This run uses the ASAP7 PDK with modified .lib files. The gates' delay, capacitance and power values were changed, so the results differ from those of the original ASAP7. The other PDK files (.lef, .gds, wire RC) are unchanged.

[src/rtl/clk_div_multi.sv]
// Multi-channel integer clock divider: ratio/enable changes land only on period
// boundaries, a shared sync input restarts every channel, and each channel strobes o_tick.
module clk_div_multi #(
  parameter int NUM_CH   = 4,
  parameter int RATIO_WD = 8
) (
  input  logic                       i_ref_clk,
  input  logic                       i_rst,
  input  logic [NUM_CH-1:0]          i_clk_en,
  input  logic [NUM_CH*RATIO_WD-1:0] i_div_ratio,
  input  logic                       i_sync,
  output logic [NUM_CH-1:0]          o_div_clk,
  output logic [NUM_CH-1:0]          o_tick,
  output logic [NUM_CH*RATIO_WD-1:0] o_act_ratio
);

  localparam int                  WIDE_WD = RATIO_WD + 1;
  localparam logic [RATIO_WD-1:0] ONE     = RATIO_WD'(1);
  localparam logic [RATIO_WD:0]   ONE_W   = WIDE_WD'(1);

  for (genvar k = 0; k < NUM_CH; k++) begin : g_ch
    logic [RATIO_WD-1:0] act_q, act_d;
    logic [RATIO_WD-1:0] cnt_q, cnt_d;
    logic                q_q, q_d;
    logic                tick_q, tick_d;
    logic [RATIO_WD-1:0] req;
    logic [RATIO_WD-1:0] req_norm;
    logic [RATIO_WD-1:0] cnt_inc;
    logic [RATIO_WD:0]   half;
    logic                boundary;

    // A ratio of 0 or 1 cannot be divided, so both collapse to bypass (act 0).
    always_comb begin
      req      = i_clk_en[k] ? i_div_ratio[k*RATIO_WD +: RATIO_WD] : '0;
      req_norm = (req > ONE) ? req : '0;
      cnt_inc  = cnt_q + ONE;
      half     = ({1'b0, act_q} + ONE_W) >> 1;
      boundary = i_sync || (act_q == '0) || (cnt_q == (act_q - ONE));

      act_d  = act_q;
      cnt_d  = cnt_inc;
      q_d    = ({1'b0, cnt_inc} < half);
      tick_d = 1'b0;
      if (boundary) begin
        act_d  = req_norm;
        cnt_d  = '0;
        q_d    = (req_norm != '0);
        tick_d = 1'b1;
      end
    end

    always_ff @(posedge i_ref_clk or posedge i_rst) begin
      if (i_rst) begin
        act_q  <= '0;
        cnt_q  <= '0;
        q_q    <= 1'b0;
        tick_q <= 1'b0;
      end else begin
        act_q  <= act_d;
        cnt_q  <= cnt_d;
        q_q    <= q_d;
        tick_q <= tick_d;
      end
    end

    // Bypass passes the reference clock, but never while reset is held.
    assign o_div_clk[k]                         = (act_q == '0) ? (i_ref_clk & ~i_rst) : q_q;
    assign o_tick[k]                            = tick_q;
    assign o_act_ratio[k*RATIO_WD +: RATIO_WD]  = act_q;
  end

endmodule
[config.mk]
export PLATFORM = asap7
export DESIGN_NAME = clk_div_multi
export DESIGN_NICKNAME = d
export VERILOG_FILES = /design/src/rtl/clk_div_multi.sv
export SDC_FILE = /design/constraint.sdc
export NUM_CORES = 1
export LEC_CHECK = 0
export ABC_AREA = 1
export BC_NLDM_LIB_FILES = /design/modified/asap7sc7p5t_AO_RVT_FF_nldm_211120.lib /design/modified/asap7sc7p5t_INVBUF_RVT_FF_nldm_220122.lib /design/modified/asap7sc7p5t_OA_RVT_FF_nldm_211120.lib /design/modified/asap7sc7p5t_SIMPLE_RVT_FF_nldm_211120.lib /design/modified/asap7sc7p5t_SEQ_RVT_FF_nldm_220123.lib
export BUFFER_PORTS_ARGS = -buffer_cell BUFx3_ASAP7_75t_R
export CAP_MARGIN = 20
export CELL_PAD_IN_SITES_DETAIL_PLACEMENT = 0
export CELL_PAD_IN_SITES_GLOBAL_PLACEMENT = 2
export CORE_MARGIN = 2
export CORE_UTILIZATION = 39
export CORNER = BC
export CTS_BUF_LIST = BUFx4_ASAP7_75t_R BUFx8_ASAP7_75t_R
export CTS_CLUSTER_SIZE = 10
export DETAILED_ROUTE_END_ITERATION = 7
export PLACE_DENSITY = 0.92
export SLEW_MARGIN = 25
export SYNTH_ARGS = -nofsm -noshare
export SYNTH_HDL_FRONTEND = slang
export SYNTH_SLANG_ARGS = --single-unit
[constraint.sdc]
# times in ps, capacitances in fF
create_clock -name i_ref_clk -period 170 [get_ports i_ref_clk]
set_clock_uncertainty 5 [all_clocks]
set_input_delay 0 -clock i_ref_clk [delete_from_list [all_inputs] [get_ports i_ref_clk]]
set_output_delay 0 -clock i_ref_clk [all_outputs]
set_load 10 [all_outputs]
[asap7_excerpts/config.mk]
# Some lines of asap7/config.mk
# The design's config.mk overrides what is set with ?=.
export DONT_USE_CELLS          = *x1p*_ASAP7* *xp*_ASAP7*
export DONT_USE_CELLS          += SDF* ICG*
export IO_PLACER_H             ?= M4
export IO_PLACER_V             ?= M5
export PLACE_DENSITY ?= 0.60
export MIN_ROUTING_LAYER       ?= M2
export MIN_CLK_ROUTING_LAYER   ?= M4
export MAX_ROUTING_LAYER       ?= M7
[asap7_excerpts/tech.lef]
# Some lines of asap7/lef/asap7_tech_1x_201209.lef
LAYER M2
  TYPE ROUTING ;
  DIRECTION HORIZONTAL ;
  WIDTH 0.018 ;
  PITCH 0.045 0.036 ;
END M2
LAYER M3
  TYPE ROUTING ;
  DIRECTION VERTICAL ;
  PITCH 0.036 ;
  WIDTH 0.018 ;
END M3
LAYER M4
  TYPE ROUTING ;
  DIRECTION HORIZONTAL ;
  PITCH 0.048 ;
  WIDTH 0.024 ;
END M4
LAYER M5
  TYPE ROUTING ;
  DIRECTION VERTICAL ;
  PITCH 0.048 ;
  WIDTH 0.024 ;
END M5
LAYER M6
  TYPE ROUTING ;
  DIRECTION HORIZONTAL ;
  PITCH 0.064 ;
  WIDTH 0.032 ;
END M6
LAYER M7
  TYPE ROUTING ;
  DIRECTION VERTICAL ;
  PITCH 0.064 ;
  WIDTH 0.032 ;
  TYPE ROUTING ;
  DIRECTION VERTICAL ;
END M7
# Some lines of asap7/lef/asap7sc7p5t_28_R_1x_220121a.lef
SITE asap7sc7p5t
  CLASS CORE ;
  SIZE 0.054 BY 0.270 ;
END asap7sc7p5t
[asap7_excerpts/setRC.tcl]
# Some lines of asap7/setRC.tcl
# kohm/um and fF/um, for estimates until the routed wires are extracted.
set_layer_rc -layer M2 -resistance 4.62311E-02 -capacitance 1.84542E-01
set_layer_rc -layer M3 -resistance 3.63251E-02 -capacitance 1.53955E-01
set_layer_rc -layer M4 -resistance 2.03083E-02 -capacitance 1.89434E-01
set_layer_rc -layer M5 -resistance 1.93005E-02 -capacitance 1.71593E-01
set_layer_rc -layer M6 -resistance 1.18619E-02 -capacitance 1.76146E-01
set_layer_rc -layer M7 -resistance 1.25311E-02 -capacitance 1.47030E-01
set_wire_rc -signal -resistance 3.23151E-02 -capacitance 1.73323E-01
set_wire_rc -clock -resistance 5.13971E-02 -capacitance 1.44549E-01
[asap7_excerpts/modified/cells.lib]
/* modified .lib (not the original values) */
/* Excerpt of the modified library that the flow read. It holds, for a selection of cell families,
   the type with the most instances after synthesis of the first run. The tables are samples, cut to
   their first index points. Units and nominal conditions, the same in each file, are given once.
   Everything else is left out. */
/* /design/modified/asap7sc7p5t_AO_RVT_FF_nldm_211120.lib (modified) */
library (asap7sc7p5t_AO_RVT_FF_nldm_211120) {
  delay_model : table_lookup;
  capacitive_load_unit (1,ff);
  leakage_power_unit : "1pW";
  time_unit : "1ps";
  voltage_unit : "1V";
  input_threshold_pct_fall : 50;
  input_threshold_pct_rise : 50;
  nom_voltage : 0.77;
  output_threshold_pct_fall : 50;
  output_threshold_pct_rise : 50;
  slew_lower_threshold_pct_fall : 10;
  slew_lower_threshold_pct_rise : 10;
  slew_upper_threshold_pct_fall : 90;
  slew_upper_threshold_pct_rise : 90;
  lu_table_template (delay_template_7x7_x1) {
    variable_1 : input_net_transition;
    variable_2 : total_output_net_capacitance;
  }
  cell (AOI21x1_ASAP7_75t_R) {
    area : 0.11664;
    leakage_power () {
      value : 59.7865;
    }
    pin (Y) {
      direction : output;
      function : "(!A1 * !B) + (!A2 * !B)";
      timing () {
        related_pin : "A1";
        timing_sense : negative_unate;
        timing_type : combinational;
        cell_rise (delay_template_7x7_x1) {
          index_1 ("5, 10");
          index_2 ("0.36, 0.72");
          values ( \
            "5.25196, 6.16385", \
            "6.07935, 7.09308" \
          );
        }
      }
    }
    pin (A1) {
      direction : input;
      capacitance : 1.37617;
      rise_capacitance : 1.35784;
      fall_capacitance : 1.37617;
    }
    pin (A2) {
      direction : input;
      capacitance : 1.20964;
      rise_capacitance : 1.20861;
      fall_capacitance : 1.20964;
    }
    pin (B) {
      direction : input;
      capacitance : 1.3782;
      rise_capacitance : 1.3782;
      fall_capacitance : 1.37543;
    }
  }
}
/* /design/modified/asap7sc7p5t_INVBUF_RVT_FF_nldm_220122.lib (modified) */
library (asap7sc7p5t_INVBUF_RVT_FF_nldm_211120) {
  lu_table_template (delay_template_7x7_x1) {
    variable_1 : input_net_transition;
    variable_2 : total_output_net_capacitance;
  }
  cell (BUFx2_ASAP7_75t_R) {
    area : 0.0729;
    leakage_power () {
      value : 86.1088;
    }
    pin (Y) {
      direction : output;
      function : "A";
      timing () {
        related_pin : "A";
        timing_sense : positive_unate;
        timing_type : combinational;
        cell_rise (delay_template_7x7_x1) {
          index_1 ("5, 10, 20");
          index_2 ("1.44, 2.88, 5.76");
          values ( \
            "10.0097, 11.8137, 15.0126", \
            "11.2125, 13.0119, 16.2127", \
            "13.344, 15.1322, 18.3249" \
          );
        }
      }
    }
    pin (A) {
      direction : input;
      capacitance : 0.703991;
      rise_capacitance : 0.703991;
      fall_capacitance : 0.703581;
    }
  }
  cell (INVx1_ASAP7_75t_R) {
    area : 0.04374;
    leakage_power () {
      value : 22.5052;
    }
    pin (Y) {
      direction : output;
      function : "!A";
      timing () {
        related_pin : "A";
        timing_sense : negative_unate;
        timing_type : combinational;
        cell_rise (delay_template_7x7_x1) {
          index_1 ("5, 10");
          index_2 ("0.72, 1.44");
          values ( \
            "2.93439, 4.05016", \
            "3.76945, 5.00027" \
          );
        }
      }
    }
    pin (A) {
      direction : input;
      capacitance : 0.799948;
      rise_capacitance : 0.799903;
      fall_capacitance : 0.799948;
    }
  }
}
/* /design/modified/asap7sc7p5t_OA_RVT_FF_nldm_211120.lib (modified) */
library (asap7sc7p5t_OA_RVT_FF_nldm_211120) {
  lu_table_template (delay_template_7x7_x1) {
    variable_1 : input_net_transition;
    variable_2 : total_output_net_capacitance;
  }
  cell (OA21x2_ASAP7_75t_R) {
    area : 0.10206;
    leakage_power () {
      value : 85.243;
    }
    pin (Y) {
      direction : output;
      function : "(A1 * B) + (A2 * B)";
      timing () {
        related_pin : "A1";
        timing_sense : positive_unate;
        timing_type : combinational;
        cell_rise (delay_template_7x7_x1) {
          index_1 ("5, 10");
          index_2 ("1.44, 2.88, 5.76");
          values ( \
            "12.9397, 15.0333, 18.6195", \
            "14.1488, 16.2429, 19.8263" \
          );
        }
      }
    }
    pin (A1) {
      direction : input;
      capacitance : 0.810048;
      rise_capacitance : 0.799257;
      fall_capacitance : 0.810048;
    }
    pin (A2) {
      direction : input;
      capacitance : 0.849522;
      rise_capacitance : 0.849522;
      fall_capacitance : 0.849432;
    }
    pin (B) {
      direction : input;
      capacitance : 0.833581;
      rise_capacitance : 0.833581;
      fall_capacitance : 0.82432;
    }
  }
}
/* /design/modified/asap7sc7p5t_SIMPLE_RVT_FF_nldm_211120.lib (modified) */
library (asap7sc7p5t_SIMPLE_RVT_FF_nldm_250407) {
  lu_table_template (delay_template_7x7) {
    variable_1 : input_net_transition;
    variable_2 : total_output_net_capacitance;
  }
  power_lut_template (power_template_7x7) {
    variable_1 : input_transition_time;
    variable_2 : total_output_net_capacitance;
  }
  cell (AND2x2_ASAP7_75t_R) {
    area : 0.08748;
    cell_leakage_power : 66.7143;
    leakage_power () {
      value : 66.7143;
    }
    pin (Y) {
      direction : output;
      function : "(A * B)";
      timing () {
        related_pin : "A";
        timing_sense : positive_unate;
        timing_type : combinational;
        cell_rise (delay_template_7x7) {
          index_1 ("5, 10");
          index_2 ("1.44, 2.88");
          values ( \
            "13.9268, 16.3115", \
            "14.8564, 17.2388" \
          );
        }
      }
    }
    pin (A) {
      direction : input;
      capacitance : 0.718219;
      rise_capacitance : 0.718219;
      fall_capacitance : 0.70388;
    }
    pin (B) {
      direction : input;
      capacitance : 0.732804;
      rise_capacitance : 0.731697;
      fall_capacitance : 0.732804;
    }
  }
  cell (MAJx2_ASAP7_75t_R) {
    area : 0.13122;
    cell_leakage_power : 67.5153;
    leakage_power () {
      value : 67.5153;
    }
    pin (Y) {
      direction : output;
      function : "(A * B) + (A * C) + (B * C)";
      timing () {
        related_pin : "A";
        timing_sense : positive_unate;
        timing_type : combinational;
        cell_rise (delay_template_7x7) {
          index_1 ("5, 10");
          index_2 ("1.44, 2.88, 5.76");
          values ( \
            "10.8848, 12.5688, 15.4497", \
            "11.8308, 13.5122, 16.386" \
          );
        }
      }
    }
    pin (A) {
      direction : input;
      capacitance : 0.89112;
      rise_capacitance : 0.89112;
      fall_capacitance : 0.890707;
    }
    pin (B) {
      direction : input;
      capacitance : 1.68844;
      rise_capacitance : 1.67353;
      fall_capacitance : 1.68844;
    }
    pin (C) {
      direction : input;
      capacitance : 1.45403;
      rise_capacitance : 1.45059;
      fall_capacitance : 1.45403;
    }
  }
  cell (NAND2x1_ASAP7_75t_R) {
    area : 0.08748;
    cell_leakage_power : 40.8928;
    leakage_power () {
      value : 40.8928;
    }
    pin (Y) {
      direction : output;
      function : "(!A) + (!B)";
      timing () {
        related_pin : "A";
        timing_sense : negative_unate;
        timing_type : combinational;
        cell_rise (delay_template_7x7) {
          index_1 ("5, 10");
          index_2 ("0.72, 1.44");
          values ( \
            "4.18767, 5.26889", \
            "5.07275, 6.16043" \
          );
        }
      }
      internal_power () {
        related_pin : "B";
        rise_power (power_template_7x7) {
          index_1 ("5, 10, 20");
          index_2 ("0.72, 1.44, 2.88");
          values ( \
            "0.261582, 0.285994, 0.30833", \
            "0.238578, 0.259758, 0.284393", \
            "0.230446, 0.243116, 0.260114" \
          );
        }
      }
    }
    pin (A) {
      direction : input;
      capacitance : 1.44583;
      rise_capacitance : 1.44583;
      fall_capacitance : 1.40072;
    }
    pin (B) {
      direction : input;
      capacitance : 1.44794;
      rise_capacitance : 1.44578;
      fall_capacitance : 1.44794;
    }
  }
  cell (NOR2x1_ASAP7_75t_R) {
    area : 0.08748;
    cell_leakage_power : 33.9459;
    leakage_power () {
      value : 33.9459;
    }
    pin (Y) {
      direction : output;
      function : "(!A * !B)";
      timing () {
        related_pin : "A";
        timing_sense : negative_unate;
        timing_type : combinational;
        cell_rise (delay_template_7x7) {
          index_1 ("5, 10, 20");
          index_2 ("0.72, 1.44, 2.88");
          values ( \
            "3.70679, 4.73882, 6.75734", \
            "4.37261, 5.43758, 7.4662", \
            "5.2304, 6.50014, 8.75426" \
          );
        }
      }
      internal_power () {
        related_pin : "B";
        rise_power (power_template_7x7) {
          index_1 ("5, 10");
          index_2 ("0.72, 1.44, 2.88");
          values ( \
            "0.891649, 0.912255, 0.928828", \
            "0.868739, 0.885827, 0.908347" \
          );
        }
      }
    }
    pin (A) {
      direction : input;
      capacitance : 1.13302;
      rise_capacitance : 1.09486;
      fall_capacitance : 1.13302;
    }
    pin (B) {
      direction : input;
      capacitance : 1.14836;
      rise_capacitance : 1.14836;
      fall_capacitance : 1.14632;
    }
  }
  cell (OR4x1_ASAP7_75t_R) {
    area : 0.10206;
    cell_leakage_power : 45.0715;
    leakage_power () {
      value : 45.0715;
    }
    pin (Y) {
      direction : output;
      function : "(A) + (B) + (C) + (D)";
      timing () {
        related_pin : "A";
        timing_sense : positive_unate;
        timing_type : combinational;
        cell_rise (delay_template_7x7) {
          index_1 ("5, 10, 20");
          index_2 ("0.72, 1.44");
          values ( \
            "6.44422, 7.77478", \
            "7.36499, 8.69715", \
            "8.63424, 9.99296" \
          );
        }
      }
    }
    pin (A) {
      direction : input;
      capacitance : 0.919702;
      rise_capacitance : 0.919702;
      fall_capacitance : 0.917532;
    }
    pin (B) {
      direction : input;
      capacitance : 0.859103;
      rise_capacitance : 0.843002;
      fall_capacitance : 0.859103;
    }
    pin (C) {
      direction : input;
      capacitance : 0.857268;
      rise_capacitance : 0.839532;
      fall_capacitance : 0.857268;
    }
    pin (D) {
      direction : input;
      capacitance : 0.88262;
      rise_capacitance : 0.863338;
      fall_capacitance : 0.88262;
    }
  }
  cell (TIEHIx1_ASAP7_75t_R) {
    area : 0.04374;
    cell_leakage_power : 0.441071;
    leakage_power () {
      value : 0.441071;
    }
    pin (H) {
      direction : output;
      function : "1";
    }
  }
  cell (XOR2x2_ASAP7_75t_R) {
    area : 0.16038;
    cell_leakage_power : 80.4372;
    leakage_power () {
      value : 80.4372;
    }
    pin (Y) {
      direction : output;
      function : "(A * !B) + (!A * B)";
      timing () {
        related_pin : "A";
        timing_sense : non_unate;
        timing_type : combinational;
        cell_rise (delay_template_7x7) {
          index_1 ("5, 10");
          index_2 ("1.44, 2.88");
          values ( \
            "16.1949, 18.0074", \
            "17.2236, 19.039" \
          );
        }
      }
    }
    pin (A) {
      direction : input;
      capacitance : 1.28462;
      rise_capacitance : 1.18515;
      fall_capacitance : 1.28462;
    }
    pin (B) {
      direction : input;
      capacitance : 1.39544;
      rise_capacitance : 1.39544;
      fall_capacitance : 1.38701;
    }
  }
}
/* /design/modified/asap7sc7p5t_SEQ_RVT_FF_nldm_220123.lib (modified) */
library (asap7sc7p5t_SEQ_RVT_FF_nldm_220123) {
  lu_table_template (delay_template_7x7) {
    variable_1 : input_net_transition;
    variable_2 : total_output_net_capacitance;
  }
  power_lut_template (passive_power_template_7x1) {
    variable_1 : input_transition_time;
  }
  cell (DFFASRHQNx1_ASAP7_75t_R) {
    area : 0.37908;
    leakage_power () {
      value : 190.671;
    }
    pin (QN) {
      direction : output;
      function : "IQN";
      timing () {
        related_pin : "CLK";
        timing_sense : non_unate;
        timing_type : rising_edge;
        cell_rise (delay_template_7x7) {
          index_1 ("5, 10, 20");
          index_2 ("0.72, 1.44, 2.88");
          values ( \
            "24.383, 26.714, 30.5616", \
            "25.3829, 27.7207, 31.57", \
            "27.1701, 29.5081, 33.3571" \
          );
        }
      }
    }
    pin (CLK) {
      direction : input;
      capacitance : 0.523278;
      rise_capacitance : 0.523278;
      fall_capacitance : 0.523076;
      internal_power () {
        when : "(!D * !RESETN * !SETN * !QN)";
        rise_power (passive_power_template_7x1) {
          index_1 ("5, 10");
          values ( \
            "0.39471, 0.388999" \
          );
        }
      }
    }
    pin (D) {
      direction : input;
      capacitance : 0.648366;
      rise_capacitance : 0.648366;
      fall_capacitance : 0.645331;
    }
    pin (RESETN) {
      direction : input;
      capacitance : 0.835025;
      rise_capacitance : 0.835025;
      fall_capacitance : 0.832315;
    }
    pin (SETN) {
      direction : input;
      capacitance : 1.21104;
      rise_capacitance : 1.20859;
      fall_capacitance : 1.21104;
    }
    ff (IQN,IQNN) {
      clear : "!SETN";
      clocked_on : "CLK";
      next_state : "!D";
      preset : "!RESETN";
    }
  }
}
(results with the modified .lib)
Cells and area after synthesis of the first run, for the excerpt's cell types

Cells by type:

| library cell                  | number | area (µm²) |
|---|---|---|
| NOR2x1                        | 346    | 30.268 |
| NAND2x1                       | 121    | 10.585 |
| INVx1                         | 121    | 5.293 |
| DFFASRHQNx1                   | 72     | 27.294 |
| XOR2x2                        | 46     | 7.377 |
| AND2x2                        | 35     | 3.062 |
| OA21x2                        | 8      | 0.816 |
| BUFx2                         | 7      | 0.510 |
| AOI21x1                       | 6      | 0.700 |
| OR4x1                         | 3      | 0.306 |
| MAJx2                         | 2      | 0.262 |
| TIEHIx1                       | 1      | 0.044 |
| types not in the excerpt (21) | 142    | 20.981 |
| total                         | 910    | 107.498 |

(results with the modified .lib)
==> results of run 1 <==
## registers in the layout, indices dropped and copies added (netlist names)
register,cells
g_ch.cnt_q,32
g_ch.tick_q,4
g_ch.act_q,32
g_ch.q_q,4
## kinds of logic (layout without fill, tap and decap cells)
family	after synthesis	after routing	share of synthesized area, %
xor+xnor	57	57	8.56
other cells	1	72	0.0407
fa+ha+maj	2	2	0.244
simple gates	603	603	55.3
buf+inv	159	492	8.83
flops	72	72	25.4
compound gates	16	16	1.60
## how the worst max path moves through the flow
stage	startpoint	slack (ps)	to	cells past startpoint
detailed placement	g_ch[3].act_q[0]	9	g_ch[3].act_q[2]	12
global placement	g_ch[3].act_q[0]	11	g_ch[3].act_q[1]	12
floorplan	i_rst	4	o_div_clk[1]	4
finish	g_ch[2].act_q[1]	-1	o_div_clk[2]	8
global route	g_ch[2].act_q[1]	-9	o_div_clk[2]	8
CTS	g_ch[2].act_q[2]	-10	o_div_clk[2]	8
## synth_stat cells
master,number,area share [%]
XOR2x2,46,6.9
OAI21x1,1,0.11
AND2x4,5,0.68
MAJx2,2,0.24
INVx1,121,4.9
NAND2x2,6,0.81
XNOR2x2,7,1.0
BUFx3,2,0.16
INVx3,4,0.27
NOR2x2,22,3.0
TIEHIx1,1,0.041
AND2x2,35,2.8
NAND3x1,17,2.5
BUFx2,7,0.47
AO21x1,1,0.081
OA21x2,8,0.76
OR5x1,2,0.22
DFFASRHQNx1,72,25
AOI21x1,6,0.65
NOR3x2,2,0.54
XOR2x1,4,0.65
INVx2,9,0.49
INVx4,2,0.16
OR2x2,1,0.081
BUFx4f,2,0.22
NOR3x1,42,6.3
OR4x1,3,0.28
BUFx6f,6,0.81
NAND2x1,121,9.8
NOR2x1,346,28
BUFx12f,5,1.2
OR3x1,1,0.081
INVx5,1,0.095
## metrics by stage
stage / instance area (um2) / hold slack, ps
after floorplan: 111 / 1.34
after global placement: 120 / 10.7
after detailed placement: 120 / 10.8
after CTS: 139 / 0.0910
after global routing: 140 / 0.248
final: 140 / -0.456
## worst reg2reg max path, stage delays in order (launching register included)
cell and delay (ps):
DFFASRHQNx1 35, NAND2x2 10, BUFx4f 14, NOR2x2 7, XOR2x1 14, XOR2x1 13, NOR2x1 6, NAND2x1 5
NOR2x2 4, NOR2x2 9, BUFx6f 15, NOR2x1 5, BUFx2 10, NOR2x1 5, INVx2 3
## area by class of cell
class | count | area, um2 | area share [%]
Clock buffer | 19 | 2.11 | 1.51
Clock inverter | 7 | 0.510 | 0.364
Inverter | 137 | 6.40 | 4.56
Multi-Input combinational cell | 678 | 70.9 | 50.6
Sequential cell | 72 | 27.3 | 19.5
Tap cell | 120 | 3.50 | 2.50
Tie cell | 72 | 3.15 | 2.25
Timing Repair Buffer | 329 | 26.4 | 18.8
## layer usage
layer,part of all wire [%],track usage [%]
M2,36,12.9
M3,51,14.0
M4,7.2,2.31
M5,5.1,3.07
M6,0,0.0141
M7,0,0.0658
## cells in the final DEF (no fill, tap or decap), drive strengths merged
master,instances
NOR2,368
BUF,348
INV,144
NAND2,127
DFFASRHQN,72
TIEHI,72
XOR2,50
NOR3,44
AND2,40
NAND3,17
OA21,8
XNOR2,7
AOI21,6
OR4,3
OR5,2
MAJ,2
OAI21,1
OR3,1
OR2,1
AO21,1
## power groups by stage
stage	clock (mW)	sequential, mW	combinational (mW)
detailed placement	0.0404	0.724	1.22
CTS	0.581	0.693	1.39
global placement	0.0404	0.723	1.22
floorplan	0.0332	0.708	1.10
global route	0.609	0.696	1.47
finish	0.570	0.692	1.41
## repair_timing
| item | 4_1_cts | 5_1_grt |
|---|---|---|
| setup endpoints to repair | 7 | 19 |
| pin swaps | 9 | 6 |
| hold buffers | 199 | 0 |
| endpoints found under the hold margin | 144 | 0 |
| setup buffers | 25 | 16 |
| gates resized for setup | 9 | 5 |
==> results.cfg, run 1 <==
[setup_path]
crit_path_frequent_cell = NAND2x1
rr_startpoint = g_ch[1].act_q[1]
path_buf_inv = 1
cp_slowest_stage_delay_ps = 34
reg2reg_depth = 14
slowest_stage = DFFASRHQNx1
critical_path.top_delay_family = simple AND/OR/NAND/NOR gates
rr_endpoint = g_ch[1].act_q[0]
ff2ff_setup_slack_ps = 5
crit_path_max_fanout = 3
path_class = flop to output port
critPathLaunchType = flop
crit_required_ps = 165
crit_arrival_ps = 166
end_kind = output port
crit_chain = NAND2x1, NOR3x2, NAND2x1, NOR2x1, AND2x4, NAND2x1, OA21x2, BUFx6f

[floorplan]
die_area_um2 = 424
start_util_pct = 40.2
die_h_um = 20.6
rows = 60
io_pins = 79
core-area_um2 = 268
dieWidth_um = 20.6

[yosys]
synthDistinctLibCells = 33
ys_seq_elements = 72
avgSynthCellArea_um2 = 0.118
ys_warn_count = 1
ys_seq_area_share_pct = 25.4
syn-cell-area_um2 = 107
synthCells = 910

[layout]
layout.nets = 1347
antenna_cells = 0
final_core_util_pct = 52.4
num-fill-cells = 1423
syn2layout_area_growth_pct = 30.5
drive_above_1_share_pct = 38.5
layoutNonFillerInstCount = 1434

[grt]
globalRouteTotalUtil_pct = 6.64
grt_pass1_vias = 7890
grt_max_degree = 73
overflow = 0
grt_pass1_wl_um = 3680

[placed_design]
pre_cts_ws_ps = 8.92
gp_congestion = 0.540
port_buffers = 78
dp.final_hpwl_um = 1530
place_inst = 1173

[detailed_routing]
drt_wl_total_um = 2250
wl_m4_um = 162
drc = 0
wl_m2_um = 819
ant_nets = 0
vias_per_cell = 5.57
vias = 7990
drt-initial-drc-count = 114
dr_wl_m3_um = 1150
wl_per_cell_um = 1.57
drtPass1Iterations = 4

[timing]
setup_violations = 2
grt_setup_unrepaired = yes
relSlewSlack_pct = 71.2
min_period_ps = 171
fmax_mhz = 5850
setup_slack_ps = -1.02
slew_viol_final = 0
fin_crit_sh_pct = 101
whs_ps = -0.456
fin_tns_setup_ps = -1.02
report.final.hold_viol_count = 1
worstMarginPinSlew_ps = 92.1

[min_path]
worst_hold_path_type = input pin to async pin

[power_and_ir_drop]
combinationalPowerShare_pct = 52.8
vdd_drop_max_uv = 5270
p_clk_share_pct = 21.3
p_int_mw = 1.46
netSwitchingFraction_pct = 45.4
power_mw = 2.68
p_leak_nw = 62.5
switchingPower_mw = 1.21
powerDensity_nw_per_um2 = 19100
share_seq_of_total_power_pct = 25.8

[clock_tree]
insertion_delay_ps = 52
tritoncts = built
clkTransAtPathRegs_ps = 17

[outcome]
violations = negative hold slack, negative setup slack
status = finished with violations

[run]
maxCapViolCount = 0
Power figures use the tool's default switching activity.
==> run 2, diff against run 1 <==
--- a/config.mk
+++ b/config.mk
@@ -5,7 +5,7 @@
 export SDC_FILE = /design/constraint.sdc
 export NUM_CORES = 1
 export LEC_CHECK = 0
-export ABC_AREA = 1
+export ABC_AREA = 0
 export BC_NLDM_LIB_FILES = /design/modified/asap7sc7p5t_AO_RVT_FF_nldm_211120.lib /design/modified/asap7sc7p5t_INVBUF_RVT_FF_nldm_220122.lib /design/modified/asap7sc7p5t_OA_RVT_FF_nldm_211120.lib /design/modified/asap7sc7p5t_SIMPLE_RVT_FF_nldm_211120.lib /design/modified/asap7sc7p5t_SEQ_RVT_FF_nldm_220123.lib
 export BUFFER_PORTS_ARGS = -buffer_cell BUFx3_ASAP7_75t_R
 export CAP_MARGIN = 20
@@ -17,7 +17,7 @@
 export CTS_BUF_LIST = BUFx4_ASAP7_75t_R BUFx8_ASAP7_75t_R
 export CTS_CLUSTER_SIZE = 10
 export DETAILED_ROUTE_END_ITERATION = 7
-export PLACE_DENSITY = 0.92
+export PLACE_DENSITY = 0.91
 export SLEW_MARGIN = 25
 export SYNTH_ARGS = -nofsm -noshare
 export SYNTH_HDL_FRONTEND = slang
(results with the modified .lib)
==> results.cfg, run 2 <==
[power_and_ir_drop]
switchingPower_mw = 1.40
power_mw = 3.49
powerDensity_nw_per_um2 = 28100
combinationalPowerShare_pct = 59.1
p_clk_share_pct = 19.2
share_seq_of_total_power_pct = 21.8
netSwitchingFraction_pct = 40.1
p_leak_nw = 67.3
p_int_mw = 2.09
vdd_drop_max_uv = 8070

[layout]
final_core_util_pct = 59.8
largestRegisters = g_ch.act_q x32, g_ch.cnt_q x32
syn2layout_area_growth_pct = 49.0
drive_above_1_share_pct = 57.1
seqCellArea_um2 = 27.3
antenna_cells = 0
layoutNonFillerInstCount = 1190
multi_input_area_um2 = 51.1
layout.nets = 1118
final_cell_mix = BUFx3 (224), BUFx2 (158), DFFASRHQNx1 (72), TIEHIx1 (72), INVx1 (55)
final_common_cell = BUFx3
num-fill-cells = 995
final_cell_area_um2 = 124

[timing]
min_period_ps = 210
slew_viol_final = 0
fin_crit_sh_pct = 124
worstMarginPinSlew_ps = 68.6
grt_setup_unrepaired = yes
whs_ps = 2.65
setup_slack_ps = -40.2
relSlewSlack_pct = 78.6
fmax_mhz = 4760
setup_violations = 75
report.final.hold_viol_count = 0

[clock_tree]
insertion_delay_ps = 51
tritoncts = built
clkTransAtPathRegs_ps = 15

[setup_path]
crit_arrival_ps = 253
critical_path.top_delay_family = simple AND/OR/NAND/NOR gates
crit_cells = 9
crit_chain = BUFx3, AND4x1, XNOR2x2, OA211x2, AND4x1, OA211x2, OR3x2, AND3x1, AO22x1
end_kind = flop
reg2reg_depth = 9
slowest_stage = DFFASRHQNx1
path_class = flop to flop
path_buf_inv = 1
cp_slowest_stage_delay_ps = 31
critPathLaunchType = flop
crit_required_ps = 212
crit_path_max_fanout = 8

[min_path]
worst_hold_path_type = input pin to flop
worstHoldPathCells = 7

[grt]
grt_max_degree = 54
globalRouteTotalUtil_pct = 8.10
grt_pass1_vias = 7667
overflow = 0
grt_pass1_wl_um = 3660

[detailed_routing]
drt-initial-drc-count = 178
wl_per_cell_um = 1.92
drtPass1Iterations = 4
dr_wl_m3_um = 1200
wl_m2_um = 744
drc = 0
vias = 7879
vias_per_cell = 6.62
drt_wl_total_um = 2280
ant_nets = 0
wl_m4_um = 245

[yosys]
async_flop_share_pct = 100
synth_top_area_share_pct = 32.7
ys_warn_count = 1
synth_most_common_cell = DFFASRHQNx1
synth_top_area_cell = DFFASRHQNx1
yosys_most_used_dff = DFFASRHQNx1
synthTopCellsByArea = DFFASRHQNx1 (33%), XNOR2x2 (9.8%), AND3x1 (5.9%)
synthCells = 623
avgSynthCellArea_um2 = 0.134
ys_seq_area_share_pct = 32.7
synthDistinctLibCells = 49
syn-cell-area_um2 = 83.5
ys_seq_elements = 72
synth_commonest_cells = DFFASRHQNx1 (72), INVx1 (59), AND3x1 (56)

[floorplan]
start_util_pct = 40.2
rows = 53
core-area_um2 = 208
dieWidth_um = 18.6
io_pins = 79
die_h_um = 18.6
die_area_um2 = 347

[placed_design]
dp.final_hpwl_um = 1540
port_buffers = 78
place_inst = 984
gp_congestion = 0.542
postPlaceCellArea_um2 = 107

[outcome]
violations = negative setup slack
status = finished with violations

[run]
maxCapViolCount = 0
[run 2: kinds of logic after synthesis]
logic type               count (synthesis)  synth area share [%]
flip-flops                              72                  32.7
AND/OR/NAND/NOR                        225                  25.7
buffers and inverters                  102                  7.95
adder cells (fa/ha/maj)                  2                 0.314
XOR/XNOR                                68                  13.1
AO/OA/AOI/OAI                          153                  20.2
other                                    1                0.0524
[run 2: worst paths after layout]
path | from | end | slack (ps)
max in group asynchronous | i_rst | g_ch[2].cnt_q[3] | 109
min in group asynchronous | i_rst | g_ch[3].cnt_q[3] | 5
setup / recovery | g_ch[2].act_q[1] | g_ch[2].act_q[0] | -40
hold reg to reg | g_ch[1].cnt_q[0] | g_ch[1].cnt_q[0] | 41
hold / removal | i_div_ratio[0] | g_ch[0].act_q[0] | 3
setup reg to reg | g_ch[2].act_q[1] | g_ch[2].act_q[0] | -40
[run 2: final cells by class]
cell class	instances	share of cell area, %
tie cells	72	2.53
clock buffers	23	2.06
repair inverters	4	0.234
repair buffers	400	27.2
clock inverters	3	0.152
well taps	106	2.49
flip-flops and latches	72	21.9
inverters	60	2.27
multi-input cells	450	41.1
[run 2: worst min-delay path, cell delays in order]
cell and delay [ps]:
BUFx2 8, BUFx2 9, BUFx2 9, BUFx3 9, BUFx2 9, AND3x1 10, AO21x2 12
[run 2: power groups by stage]
stage | clock network (mW) | logic, mW | registers [mW]
2_1_floorplan | 0.0845 | 1.49 | 0.757
5_1_grt | 0.699 | 2.12 | 0.765
3_3_place_gp | 0.108 | 1.82 | 0.774
3_5_place_dp | 0.108 | 1.84 | 0.776
6_report | 0.669 | 2.06 | 0.760
4_1_cts | 0.668 | 2.04 | 0.761
[run 2: routing by layer]
metal	up-vias	global-route usage (%)	share of wire, %
M3	518	17.7	52
M5	0	2.64	4.1
M4	103	3.43	11
M6	0	0	0
M7	-	0	0
M2	4251	15.6	33
M1	3007	-	-
[run 2: what timing repair did]
| item | CTS | global route |
|---|---|---|
| resized for setup | 34 | 8 |
| pin swaps | 49 | 21 |
| hold buffers | 157 | 1 |
| setup endpoints to repair | 75 | 76 |
| hold endpoints to repair | 141 | 1 |
| cloned | 7 | 0 |
| setup buffers | 21 | 2 |
[run 2: through the flow]
stage / setup TNS, ps / worst slack [ps]
CTS: -1975 / -39.9
detailed placement: -1692 / -34.9
global route: -2267 / -41.7
floorplan: -1816 / -42.6
finish: -2061 / -40.2
global placement: -1606 / -32.1
==> run 3, diff against run 2 <==
--- a/config.mk
+++ b/config.mk
@@ -9,7 +9,7 @@
 export BC_NLDM_LIB_FILES = /design/modified/asap7sc7p5t_AO_RVT_FF_nldm_211120.lib /design/modified/asap7sc7p5t_INVBUF_RVT_FF_nldm_220122.lib /design/modified/asap7sc7p5t_OA_RVT_FF_nldm_211120.lib /design/modified/asap7sc7p5t_SIMPLE_RVT_FF_nldm_211120.lib /design/modified/asap7sc7p5t_SEQ_RVT_FF_nldm_220123.lib
 export BUFFER_PORTS_ARGS = -buffer_cell BUFx3_ASAP7_75t_R
 export CAP_MARGIN = 20
-export CELL_PAD_IN_SITES_DETAIL_PLACEMENT = 0
+export CELL_PAD_IN_SITES_DETAIL_PLACEMENT = 1
 export CELL_PAD_IN_SITES_GLOBAL_PLACEMENT = 2
 export CORE_MARGIN = 2
 export CORE_UTILIZATION = 39
@@ -17,7 +17,8 @@
 export CTS_BUF_LIST = BUFx4_ASAP7_75t_R BUFx8_ASAP7_75t_R
 export CTS_CLUSTER_SIZE = 10
 export DETAILED_ROUTE_END_ITERATION = 7
-export PLACE_DENSITY = 0.91
+export PLACE_DENSITY_LB_ADDON = 0.08
+export SKIP_CTS_REPAIR_TIMING = 1
 export SLEW_MARGIN = 25
 export SYNTH_ARGS = -nofsm -noshare
 export SYNTH_HDL_FRONTEND = slang
(results with the modified .lib)
==> results.cfg, run 3 (synthesized netlist as in run 2, its figures left out) <==
[detailed_routing]
vias = 7928
drtPass1Iterations = 4
drc = 0
vias_per_cell = 6.63
ant_nets = 0
drt-initial-drc-count = 130
drt_wl_total_um = 2620
wl_per_cell_um = 2.19

[power_and_ir_drop]
p_leak_nw = 68.3
combinationalPowerShare_pct = 58.4
p_clk_share_pct = 20.0
vdd_drop_max_uv = 6550
p_int_mw = 2.13
powerDensity_nw_per_um2 = 28500
share_seq_of_total_power_pct = 21.6
switchingPower_mw = 1.43
netSwitchingFraction_pct = 40.2

[placed_design]
gp_congestion = 0.569
pre_cts_ws_ps = -35.6
dp.final_hpwl_um = 1720
port_buffers = 78
postPlaceCellArea_um2 = 108

[timing]
relSlewSlack_pct = 60.4
grt_setup_unrepaired = yes
setup_violations = 76
fmax_mhz = 4690
fin_tns_setup_ps = -2400
min_period_ps = 213
slew_viol_final = 0
report.final.hold_viol_count = 1
fin_crit_sh_pct = 125
setup_slack_ps = -43.3
whs_ps = -1.84
worstMarginPinSlew_ps = 127

[layout]
antenna_cells = 0
final_common_cell = BUFx3
final_cell_area_um2 = 125
drive_above_1_share_pct = 57.4
final_cell_mix = BUFx3 (225), BUFx2 (159), DFFASRHQNx1 (72), TIEHIx1 (72), INVx1 (55)
final_core_util_pct = 60.3
largestRegisters = g_ch.act_q x32, g_ch.cnt_q x32
layout.nets = 1123
syn2layout_area_growth_pct = 50.1

[run]
maxCapViolCount = 0

[setup_path]
slowest_stage = DFFASRHQNx1
crit_required_ps = 208
cp_slowest_stage_delay_ps = 34
startpoint = g_ch[2].act_q[2]
crit_path_max_fanout = 12
ff2ff_setup_slack_ps = -43
crit_chain = BUFx6f, BUFx3, AND3x1, XNOR2x2, OA21x2, AND4x1, OA211x2, OR3x2, AND3x1, AO22x1
end_kind = flop
rr_endpoint = g_ch[2].act_q[0]
crit_arrival_ps = 251
reg2reg_depth = 10
rr_startpoint = g_ch[2].act_q[2]
crit_path_frequent_cell = AND3x1
critPathLaunchType = flop
path_class = flop to flop

[min_path]
worst_hold_path_type = input pin to async pin

[clock_tree]
clkTransAtPathRegs_ps = 15
tritoncts = built
insertion_delay_ps = 51

[grt]
grt_max_degree = 73
grt_pass1_wl_um = 3350
grt_pass1_vias = 6761
globalRouteTotalUtil_pct = 7.51
overflow = 0

[outcome]
violations = negative hold slack, negative setup slack
status = finished with violations

[floorplan]
start_util_pct = 40.2
rows = 53
dieWidth_um = 18.6
io_pins = 79
die_area_um2 = 347
core-area_um2 = 208
die_h_um = 18.6
==> run 3: changes by cell type in the layout (fill, tap and decap cells not counted), sizes merged <==
cell / previous run / this run
OR3: 33 / 32
INV: 67 / 65
BUF: 423 / 431
==> run 3: worst max-delay path by stage <==
stage / to / slack (ps) / depth (start not counted)
2_1_floorplan: g_ch[1].act_q[2] / -43 / 11
3_3_place_gp: g_ch[0].cnt_q[2] / -32 / 7
3_5_place_dp: g_ch[0].cnt_q[4] / -36 / 8
4_1_cts: o_div_clk[3] / -77 / 11
5_1_grt: o_div_clk[2] / -47 / 8
6_report: g_ch[2].act_q[0] / -43 / 10
==> run 3: layout make-up <==
| class | count | area [um2] |
|---|---|---|
| clock buffer | 24 | 2.78 |
| clock inverter | 2 | 0.131 |
| fill | 1641 | 82.6 |
| inverter | 60 | 2.84 |
| multi-input combinational | 449 | 51.1 |
| sequential | 72 | 27.3 |
| tap | 106 | 3.09 |
| tie | 72 | 3.15 |
| timing repair buffer | 407 | 34.7 |
| timing repair inverter | 3 | 0.233 |
==> run 3: critical path: cells and delay by family (launching register included) <==
family | cells | cell delay, ps
compound gates | 3 | 44
buf+inv | 2 | 25
simple gates | 4 | 79
flops | 1 | 34
xor+xnor | 1 | 15
==> run 3: routing by layer <==
layer / wire length, um / share of wire (%) / vias to the layer above / global-route usage (%)
M3: 1400 / 53 / 388 / 15.7
M5: 117 / 4.5 / 0 / 3.00
M7: 0 / 0 / - / 0
M6: 0 / 0 / 0 / 0
M1: - / - / 3015 / -
M2: 915 / 35 / 4414 / 15.3
M4: 189 / 7.2 / 111 / 2.69
==> run 3: per-stage QoR <==
stage | std cells | total power, mW | hold WS (ps)
CTS | 1018 | 3.38 | -46.7
detailed placement | 992 | 2.75 | 7.91
global placement | 992 | 2.73 | 7.82
finish | 1195 | 3.56 | -1.84
global route | 1195 | 3.66 | 0.703
floorplan | 694 | 2.33 | -1.23
==> run 3: power groups by stage <==
stage	registers, mW	logic, mW	clock network (mW)
2_1_floorplan	0.757	1.49	0.0845
3_3_place_gp	0.778	1.85	0.108
3_5_place_dp	0.780	1.86	0.108
4_1_cts	0.768	1.87	0.748
5_1_grt	0.776	2.14	0.747
6_report	0.770	2.08	0.712
